## config.mk

```make
export PLATFORM = ihp-sg13g2
export DESIGN_NAME = if_neuron_scheduler_flat
export DESIGN_NICKNAME = d
export VERILOG_FILES = /design/src/rtl/if_neuron_scheduler_if.sv /design/src/rtl/if_neuron_scheduler.sv /design/src/flat_wrapper.sv
export SDC_FILE = /design/constraint.sdc
export NUM_CORES = 1
export LEC_CHECK = 0
export BUFFER_PORTS_ARGS = -buffer_cell sg13g2_buf_2
export CAP_MARGIN = 20
export CORE_MARGIN = 22
export CORE_UTILIZATION = 55
export DETAILED_ROUTE_END_ITERATION = 7
export GPL_ROUTABILITY_DRIVEN = 0
export PLACE_DENSITY_LB_ADDON = 0.25
export REMOVE_ABC_BUFFERS = 1
export SLEW_MARGIN = 20
export SYNTH_ARGS = -nofsm -noshare
export SYNTH_HDL_FRONTEND = slang
export SYNTH_SLANG_ARGS = --single-unit
export TNS_END_PERCENT = 100
```

## constraint.sdc

```tcl
create_clock -name clk -period 2.9 [get_ports clk]
set_input_delay 0.145 -clock clk [delete_from_list [all_inputs] [get_ports clk]]
set_output_delay 0.145 -clock clk [all_outputs]
set_load 0.005 [all_outputs]
```

## src/rtl/if_neuron_scheduler_if.sv

```systemverilog
// Input-current stream into the neuron scheduler.
// The source drives data and valid; the scheduler returns ready and the target index.
interface if_neuron_scheduler_if #(
  parameter int WIDTH = 8,
  parameter int IW    = 3
);
  logic [WIDTH-1:0] cur_data;
  logic             cur_valid;
  logic             cur_ready;
  logic [IW-1:0]    cur_idx;

  modport master (
    output cur_data, cur_valid,
    input  cur_ready, cur_idx
  );

  modport slave (
    input  cur_data, cur_valid,
    output cur_ready, cur_idx
  );
endinterface

```

## src/rtl/if_neuron_scheduler.sv

```systemverilog
// One shared integrate-and-fire datapath serving N_NEURONS virtual neurons.
// Define REFRACTORY_EN to blank each neuron for the transfer after it fires.
module if_neuron_scheduler #(
  parameter int N_NEURONS = 8,
  parameter int WIDTH     = 8,
  parameter int THRESHOLD = 230,
  localparam int IW       = $clog2(N_NEURONS)
) (
  input  logic                 clk,
  input  logic                 rst_n,
  input  logic                 start,
  if_neuron_scheduler_if.slave cur,
  output logic                 busy,
  output logic [N_NEURONS-1:0] spikes,
  output logic                 step_done,
  output logic [15:0]          step_count
);

  typedef enum logic [1:0] {
    IDLE = 2'd0,
    RUN  = 2'd1,
    DONE = 2'd2
  } state_t;

  localparam logic [WIDTH-1:0] THR  = WIDTH'(THRESHOLD);
  localparam logic [IW-1:0]    LAST = IW'(N_NEURONS - 1);

  state_t               state;
  logic [IW-1:0]        idx;
  logic [N_NEURONS-1:0] pending;
  logic [WIDTH-1:0]     mem [N_NEURONS];

  logic [WIDTH-1:0]     s;
  logic [WIDTH+1:0]     sum;
  logic [WIDTH-1:0]     mem_nxt;
  logic                 fire;

`ifdef REFRACTORY_EN
  logic [N_NEURONS-1:0] refr;
`endif

  assign cur.cur_ready = (state == RUN);
  assign cur.cur_idx   = idx;
  assign busy          = (state != IDLE);
  assign step_done     = (state == DONE);

  assign s   = mem[idx];
  assign sum = {2'b00, cur.cur_data} + {2'b00, s >> 1}
             + {2'b00, s >> 2} + {2'b00, s >> 3};

  always_comb begin
    fire    = 1'b0;
    mem_nxt = (|sum[WIDTH+1:WIDTH]) ? '1 : sum[WIDTH-1:0];
    if (s >= THR) begin
      fire    = 1'b1;
      mem_nxt = '0;
    end
`ifdef REFRACTORY_EN
    // A blanked transfer swallows the current and leaves the membrane at rest.
    if (refr[idx]) begin
      fire    = 1'b0;
      mem_nxt = '0;
    end
`endif
  end

  always_ff @(posedge clk or negedge rst_n) begin
    if (!rst_n) begin
      state      <= IDLE;
      idx        <= '0;
      pending    <= '0;
      spikes     <= '0;
      step_count <= '0;
      for (int i = 0; i < N_NEURONS; i++) mem[i] <= '0;
    end else begin
      unique case (state)
        IDLE: begin
          if (start) begin
            state <= RUN;
            idx   <= '0;
          end
        end
        RUN: begin
          if (cur.cur_valid) begin
            mem[idx]     <= mem_nxt;
            pending[idx] <= fire;
            if (idx == LAST) begin
              idx   <= '0;
              state <= DONE;
            end else begin
              idx <= idx + 1'b1;
            end
          end
        end
        DONE: begin
          spikes     <= pending;
          pending    <= '0;
          step_count <= step_count + 16'd1;
          state      <= IDLE;
        end
        default: state <= IDLE;
      endcase
    end
  end

`ifdef REFRACTORY_EN
  always_ff @(posedge clk or negedge rst_n) begin
    if (!rst_n) begin
      refr <= '0;
    end else if (state == RUN && cur.cur_valid) begin
      refr[idx] <= refr[idx] ? 1'b0 : fire;
    end
  end
`endif

endmodule
```

## src/flat_wrapper.sv

```systemverilog
// flat-port wrapper written by rule: the top's interface ports become plain ports
module if_neuron_scheduler_flat 
#(
  parameter int N_NEURONS = 8,
  parameter int WIDTH     = 8,
  parameter int THRESHOLD = 230,
  localparam int IW       = $clog2(N_NEURONS)
)
  (clk, rst_n, start, busy, spikes, step_done, step_count, cur_cur_data, cur_cur_valid, cur_cur_ready, cur_cur_idx);
  if_neuron_scheduler_if #(.WIDTH(WIDTH)) cur_i ();
  input  logic clk;
  input  logic rst_n;
  input  logic start;
  output logic busy;
  output logic [N_NEURONS-1:0] spikes;
  output logic step_done;
  output logic [15:0] step_count;
  input wire logic [$bits(cur_i.cur_data)-1:0] cur_cur_data;
  input wire logic [$bits(cur_i.cur_valid)-1:0] cur_cur_valid;
  output wire logic [$bits(cur_i.cur_ready)-1:0] cur_cur_ready;
  output wire logic [$bits(cur_i.cur_idx)-1:0] cur_cur_idx;
  assign cur_i.cur_data = cur_cur_data;
  assign cur_i.cur_valid = cur_cur_valid;
  assign cur_cur_ready = cur_i.cur_ready;
  assign cur_cur_idx = cur_i.cur_idx;
  if_neuron_scheduler #(.N_NEURONS(N_NEURONS), .WIDTH(WIDTH), .THRESHOLD(THRESHOLD)) u_core (.clk(clk), .rst_n(rst_n), .start(start), .cur(cur_i), .busy(busy), .spikes(spikes), .step_done(step_done), .step_count(step_count));
endmodule
```

==> results of run 1 <==
## kinds of logic (layout without fill, tap and decap cells)
| group | after synthesis | after routing | share of synthesized area, % |
|---|---|---|---|
| flops | 93 | 93 | 43.1 |
| buf+inv | 76 | 172 | 7.20 |
| mux | 44 | 44 | 9.09 |
| simple gates | 255 | 255 | 20.9 |
| xor+xnor | 43 | 43 | 5.91 |
| compound gates | 142 | 142 | 13.8 |
## how the worst min path moves through the flow
stage / endpoint / slack (ns) / cells after the start
after CTS: u_core.pending[7] / 0.05 / 1
after global routing: u_core.pending[7] / 0.05 / 1
after global placement: u_core.step_count[15] / 0.27 / 1
after floorplan: u_core.cur.cur_idx[0] / 0.24 / 0
final: u_core.pending[1] / 0.06 / 1
after detailed placement: u_core.mem[53] / 0.28 / 2
## sequential cells by signal, indices dropped and copies added, names as in the netlist
| name | count |
|---|---|
| u_core.spikes | 8 |
| u_core.mem | 56 |
| u_core.cur.cur_idx | 3 |
| u_core.pending | 8 |
| u_core.step_count | 16 |
| u_core.state | 2 |
## cell type report
| type | instances | area [sq um] | area share, % |
|---|---|---|---|
| clock inverters | 3 | 16.3 | 0.143 |
| clock buffers | 17 | 392 | 3.43 |
| inverters | 23 | 127 | 1.11 |
| flip-flops and latches | 93 | 4560 | 39.9 |
| multi-input cells | 484 | 5250 | 45.9 |
| repair buffers | 129 | 1100 | 9.58 |
## synth_stat cells, types with 11 or more instances
cell type and count:
dfrbpq_1 93, nand2_1 84, o21ai_1 72, nor2_1 48, mux2_1 35, xnor2_1 32
a21oi_1 26, buf_1 25, a21o_1 23, inv_1 22, nand3_1 21, nand2b_1 17
nor3_1 15, buf_4 11, nor2b_1 11, xor2_1 11
## timing repair
item | CTS | global route
gates resized for setup | 0 | 12
setup buffers | 0 | 14
endpoints found under the setup margin | 0 | 56
hold endpoints to repair | 0 | 0
## metal layers
layer	up-vias	wire, um
Metal1	2518	-
Metal2	2315	10400
Metal3	106	8240
Metal4	0	618
Metal5	-	0
## critical path: stages (launching register included)
cell      delay (ns)
dfrbpq_2        0.23
mux2_1          0.17
mux4_1          0.24
o21ai_1         0.15
buf_1           0.11
and3_1          0.14
a221oi_1        0.09
nand3b_1        0.24
xnor2_1         0.19
nor3_1          0.14
o21ai_1         0.13
a22oi_1         0.17
buf_1           0.12
xnor2_1         0.09
a21o_1          0.24
o21ai_1         0.11
## per-stage QoR
stage / setup WS [ns] / utilization, %
6_report: 0.198 / 60.8
5_1_grt: -0.0510 / 60.8
4_1_cts: 0.0672 / 60.0
3_5_place_dp: 0.0907 / 57.8
3_3_place_gp: 0.174 / 57.8
2_1_floorplan: -0.282 / -
==> metrics.txt, run 1 <==
post-synthesis sequential area ratio 43.1%; Clock Latency Late Sink 0.34 ns; fin. max-slew vios 0; Hold Vio Cnt, Final 0; # clock sinks 93; # H-tree levels 4; final std cells w/o fill 749; Wirelength per Cell 25.7 um; Placed Cells 715; hpwl dp 14800 um; Vias per Instance 6.59; first-pass GRT wire length 31300 um; status complete, but fails checks; R2R Path Start u_core.cur.cur_idx[2]; buffer depth of the longest clock path 2; crit-path max FO 8; failing checks fanout limit; drc violations 0; Post-CTS Hold Fix Bufs 0; nets 760; dominant synthesized flop cell dfrbpq_1; #FFs+latches synth 93; global routing usage on Metal2 20.6%; IO Port Bufs 41; tap cells 0; synthesis-to-finish area growth 8.33%; layout cell share with drive strength beyond 1 12.3%; Synth cell types 38; die height 183 um; share of the synthesized area in the top cell type 43.1%; Syn Inst Count 653; R2R Setup Slk 0.20 ns; antenna diode count 0; largest net degree at the start of global routing 17; Tmin final 2.70 ns; starting density of the core 56.1%; Site Rows 36; post-route ant nets 0; period utilization 93.2%; Die W 183 um; Remaining Overflow, GRT 0; I/O Pins 42; R2R cell count 15; FMAX 370 MHz; nature of the critical path endpoint flip-flop; initial drt markers 261; floorplan core area 18800 sq um; r2r endpoint u_core.mem[37]; synthesized cell area 10600 sq um; vias in the first global route 4983; clk slew on worst S/H paths 0.04 ns; Root Driver buf_4; Synth area leader dfrbpq_1; CTS tree built; pins over their fanout limit 1; number of max-cap violations 0; number of setup violations in the final report 0; Setup Skew 0.00324 ns; dpl cell area 10900 sq um; cts bufs inserted 17; Detailed Routing Iterations Pass 1 4; crit path kind flip-flop to flip-flop; worst slew pin tran 0.444 ns; post-route cell area 11400 sq um; most common cell after layout, fill and taps aside dfrbpq_1; GRT Overall Usage 7.95%; global route hottest layer Metal2; Ys Warns 1; final WL 19300 um; Startpoint Class flip-flop; Worst slew margin 82.3%; initial antenna violation count 0; Metal4 Usage GRT 0.0812%; Crit path required time 3.11 ns; CP Capture Point u_core.mem[37]; Setup Total Neg Slack 0 ns; routed vias 4939; Arr. time, crit path 2.91 ns; grt Metal3 use 12.1%; Fill cells 1019; HP Class primary input to async pin; crit path from u_core.cur.cur_idx[2]; commonest non-fill, non-tap cells in the layout dfrbpq_1 (90), nand2_1 (84), buf_1 (74); die area 33300 sq um; synth top area cells dfrbpq_1 (43%), o21ai_1 (6.2%), mux2_1 (6.0%), nand2_1 (5.8%), xnor2_1 (4.4%); worst hold slack 0.0643 ns; Mapped Avg Cell Area 16.2 sq um
Power of run 1 is not shown: default switching activity piles up to over one toggle a cycle in this logic, so the estimate is an artifact.
==> run 2: changes to the inputs <==
clock period = 3.2 ns   (was 2.9 ns; I/O delays follow)
==> run 2 against run 1 <==
Compared with the run above: the flow still finishes with violations (fanout limit); clock skew up 0.0093 ns; first-iteration DRC count up 9.2%; via count is 0.26% lower; setup slack improved by 0.0035 ns; critical path depth up 2.
==> metrics.txt, run 2 (synthesis results as in run 1) <==
tap cells 0 (unchanged); Setup Skew 0.0125 ns (+0.00927 ns); Clock Latency Late Sink 0.34 ns (about the same); floorplan core area 18800 sq um (unchanged); IO Port Bufs 41 (unchanged); Detailed Routing Iterations Pass 1 4 (unchanged); final WL 19200 um (-0.41%); routed vias 4926 (-0.26%); number of setup violations in the final report 0 (unchanged); Site Rows 36 (unchanged); Post-CTS Hold Fix Bufs 0 (unchanged); synthesis-to-finish area growth 7.16%; Hold Vio Cnt, Final 0 (unchanged); nature of the critical path endpoint flip-flop; status complete, but fails checks; Remaining Overflow, GRT 0 (unchanged); die area 33300 sq um (unchanged); HP Class primary input to async pin; first-pass GRT wire length 31300 um (+0.28%); fin. max-slew vios 0 (unchanged); # clock sinks 93 (unchanged); antenna diode count 0 (unchanged); post-route cell area 11300 sq um (-1.1%); Wirelength per Cell 25.9 um (+0.80%); die height 183 um (unchanged); cts bufs inserted 17 (unchanged); Tmin final 3.00 ns (+0.296 ns); Crit path required time 3.43 ns (+0.32 ns); Die W 183 um (unchanged); largest register by flop count u_core.mem; initial antenna violation count 0 (unchanged); Regs by FF count u_core.mem: 56 flops, u_core.step_count: 16 flops; dpl cell area 10900 sq um (about the same); post-route ant nets 0 (unchanged); crit path kind flip-flop to flip-flop; Vias per Instance 6.66 (+0.95%); layout cell share with drive strength beyond 1 10.7% (-1.6 points); failing checks fanout limit; pins over their fanout limit 1 (unchanged); nets 751 (-1.2%); commonest non-fill, non-tap cells in the layout dfrbpq_1 (93), nand2_1 (84), buf_1 (73); RSZ-0062 raised after global routing false; Worst slew margin 83.7% (+1.4 points); most common cell after layout, fill and taps aside dfrbpq_1; post-cts sizing count 0 (unchanged); Startpoint Class flip-flop; Setup Total Neg Slack 0 ns (unchanged); initial drt markers 285 (+9.2%); Root Driver buf_4; number of max-cap violations 0 (unchanged); worst slew pin tran 0.408 ns (-0.0354 ns); period utilization 93.7% (+0.53 points); clk slew on worst S/H paths 0.03 ns (about the same); drc violations 0 (unchanged); I/O Pins 42 (unchanged); largest net degree at the start of global routing 17 (unchanged); Arr. time, crit path 3.23 ns (+0.32 ns); vias in the first global route 4977 (-0.12%); starting density of the core 56.1% (unchanged); max FFs per register 56 (unchanged); buffer depth of the longest clock path 2 (unchanged); GRT Overall Usage 7.93% (-0.015 points); FMAX 334 MHz (-9.9%); # H-tree levels 4 (unchanged); crit-path max FO 8 (unchanged); hpwl dp 15100 um (+2.1%); CTS tree built
[run 2: through the flow]
stage                     hold slack [ns]  std cells  utilization [%]  setup WS [ns]
final                              0.0516        740             60.2          0.202
after global placement              0.270        718             57.8          0.118
after CTS                          0.0424        739             60.1         0.0116
after floorplan                     0.257        600                -         0.0184
after detailed placement            0.276        718             57.8        0.00261
after global routing               0.0313        740             60.2        0.00485
[run 2: area by class of cell]
class	instances	area, sq um
Fill cell	992	7490
Multi-Input combinational cell	484	5250
Sequential cell	93	4560
Timing Repair Buffer	120	982
Clock buffer	17	392
Inverter	23	127
Clock inverter	3	16.3
[run 2: path summary, 6_finish.rpt]
path,startpoint,end,slack [ns],cells after the start
max,u_core.cur.cur_idx[2],u_core.mem[46],0.20,17
min,rst_n,u_core.step_count[5],0.05,1
max reg2reg,u_core.cur.cur_idx[2],u_core.mem[46],0.20,17
min reg2reg,u_core.mem[34],u_core.mem[34],0.29,2
max in group asynchronous,rst_n,u_core.state[1],2.32,4
min in group clk,cur_cur_valid,u_core.cur.cur_idx[0],0.12,4
[run 2: critical path, stage by stage, from the launching register on]
cell	delay (ns)
dfrbpq_1	0.27
buf_2	0.18
buf_1	0.13
and2_1	0.17
a22oi_1	0.12
a21o_1	0.22
a21o_1	0.16
a221oi_1	0.14
nand3b_1	0.13
buf_2	0.12
a21o_1	0.17
a22oi_1	0.10
or4_1	0.26
nor2_2	0.09
nor2b_1	0.18
buf_1	0.21
mux2_1	0.16
a21o_1	0.07
[run 2: layer usage]
metal	global-route usage [%]	part of all wire [%]	routed length, um
Metal2	20.4	52	10000
Metal3	12.2	44	8350
Metal4	0.135	4.0	770
Metal5	0	0.15	29
[run 2: what timing repair did]
item	4_1_cts	5_1_grt
endpoints found under the setup margin	5	8
setup buffers	1	1
pin swaps	1	1
Power of run 2 is left out for the same reason.
==> run 3: changes to the inputs <==
SKIP_CTS_REPAIR_TIMING = 1   (was unset)
clock period = 3.25 ns   (was 3.2 ns; I/O delays follow)
==> run 3 against run 2 <==
Compared with the run above: via count grew 0.22%; global-route usage fell by 0.074 points; cell count fell by 1.2%; wire length increased by 0.39%; critical path depth fell by 1; non-clock buffer count down 9; the flow still finishes with violations (fanout limit); setup slack better by 0.070 ns; sequential cell count is the same; clock skew decreased by 0.0012 ns; first-iteration DRC count down 24%; fmax grew 0.68%; sequential share of layout area up 0.31 points.
==> metrics.txt, run 3 (synthesis results as in run 1) <==
status complete, but fails checks; failing checks fanout limit; final WL 19300 um (+0.39%); fin. max-slew vios 0 (unchanged); crit-path max FO 8 (unchanged); Crit path max-delay family compound AO/OA/AOI/OAI gates; Vias per Instance 6.75 (+1.5%); Buf+Inv Stages, Crit Path 3 (-1); # H-tree levels 4 (unchanged); Wirelength per Cell 26.4 um (+1.6%); commonest non-fill, non-tap cells in the layout dfrbpq_1 (92), nand2_1 (84), o21ai_1 (72); layout cell share with drive strength beyond 1 10.8% (+0.13 points); r2r endpoint u_core.mem[62]; tap cells 0 (unchanged); drc violations 0 (unchanged); starting density of the core 56.1% (unchanged); cts bufs inserted 17 (unchanged); post-route cell area 11200 sq um (-0.72%); Worst slew margin 83.3% (-0.47 points); first-pass GRT wire length 31100 um (-0.67%); HP Class primary input to flip-flop; GRT Overall Usage 7.86% (-0.074 points); CP Cell Sequence buf_2 > buf_1 > and2_1 > a22oi_1 > a21o_1 > a21o_1 > a221oi_1 > nand3b_1 > a21o_1 > a22oi_1 > or4_1 > nor2_2 > nor2b_1 > buf_1 > mux2_1 > a21o_1; post-route ant nets 0 (unchanged); Placed Cells 708 (-1.4%); die height 183 um (unchanged); Tmin final 2.98 ns (-0.0202 ns); Hold Vio Cnt, Final 0 (unchanged); WHS Path Cells 4; Crit path required time 3.48 ns (+0.05 ns); Setup Skew 0.0113 ns (-0.00121 ns); hpwl dp 15000 um (-0.61%); Remaining Overflow, GRT 0 (unchanged); Final WS setup 0.272 ns (+0.0702 ns); number of setup violations in the final report 0 (unchanged); nature of the critical path endpoint flip-flop; die area 33300 sq um (unchanged); most common cell after layout, fill and taps aside dfrbpq_1; pins over their fanout limit 1 (unchanged); R2R cell count 16 (-1); crit path kind flip-flop to flip-flop; Regs by FF count u_core.mem: 56 flops, u_core.step_count: 16 flops; clk slew on worst S/H paths 0.03 ns (about the same); period utilization 91.6% (-2.1 points); routed vias 4937 (+0.22%); peak per-stage delay on the critical path 0.30 ns (+0.03 ns); RSZ-0062 raised after global routing false; IO Port Bufs 41 (unchanged); Arr. time, crit path 3.20 ns (-0.03 ns); final std cells w/o fill 731 (-1.2%); initial antenna violation count 0 (unchanged); Clock Latency Late Sink 0.34 ns (about the same); critical path's slowest cell or4_1; initial drt markers 218 (-24%); R2R Path Start u_core.cur.cur_idx[2]; max FFs per register 56 (unchanged); crit path from u_core.cur.cur_idx[2]; Worst Hold End u_core.cur.cur_idx[0]; nets 742 (-1.2%); floorplan core area 18800 sq um (unchanged); largest net degree at the start of global routing 17 (unchanged); Setup WS pre-CTS 0.217 ns (+0.214 ns); FMAX 336 MHz (+0.68%); Root Driver buf_4; Setup Total Neg Slack 0 ns (unchanged); Die W 183 um (unchanged); # clock sinks 93 (unchanged); Hold Crit Start cur_cur_valid; number of max-cap violations 0 (unchanged); Detailed Routing Iterations Pass 1 4 (unchanged); I/O Pins 42 (unchanged); Critical Path Most Common Cell a21o_1; worst slew pin tran 0.420 ns (+0.0119 ns); vias in the first global route 4919 (-1.2%); buffer depth of the longest clock path 2 (unchanged); synthesis-to-finish area growth 6.39%; Site Rows 36 (unchanged); dpl cell area 10800 sq um (-0.82%); Startpoint Class flip-flop; largest register by flop count u_core.mem; CTS tree built; antenna diode count 0 (unchanged); R2R Setup Slk 0.27 ns (+0.07 ns)
## run 3: final cells by class
| class | instances | area (sq um) |
|---|---|---|
| fill | 1017 | 7580 |
| inverter | 23 | 127 |
| multi-input combinational | 484 | 5250 |
| clock inverter | 3 | 16.3 |
| clock buffer | 17 | 392 |
| sequential | 93 | 4560 |
| timing repair buffer | 111 | 898 |
## run 3: how the worst max path moves through the flow
| stage | endpoint | slack (ns) | cells after the start |
|---|---|---|---|
| floorplan | u_core.mem[17] | 0.07 | 13 |
| global placement | u_core.mem[46] | 0.31 | 16 |
| detailed placement | u_core.mem[62] | 0.22 | 16 |
| CTS | u_core.mem[62] | 0.19 | 16 |
| global route | u_core.mem[51] | 0.002 | 18 |
| finish | u_core.mem[62] | 0.27 | 16 |
## run 3: per-layer routing
metal / routed length (um) / vias to the layer above / track usage, % / part of all wire (%)
Metal5: 32 / - / 0 / 0.17
Metal4: 633 / 3 / 0.0812 / 3.3
Metal3: 8440 / 114 / 12.4 / 44
Metal2: 10200 / 2333 / 19.8 / 53
Metal1: - / 2487 / - / -
## run 3: stage by stage
stage	hold WS [ns]	util [%]
final	0.120	59.7
after global routing	0.116	59.7
after CTS	0.0133	59.5
after detailed placement	0.277	57.4
after global placement	0.270	57.4
after floorplan	0.260	-
## run 3: worst reg2reg max path: stages, from the launching register on
cell	delay (ns)
dfrbpq_2	0.24
buf_2	0.16
buf_1	0.16
and2_1	0.20
a22oi_1	0.14
a21o_1	0.21
a21o_1	0.15
a221oi_1	0.13
nand3b_1	0.16
a21o_1	0.19
a22oi_1	0.09
or4_1	0.30
nor2_2	0.10
nor2b_1	0.20
buf_1	0.21
mux2_1	0.15
a21o_1	0.07
Power of run 3 is left out for the same reason.
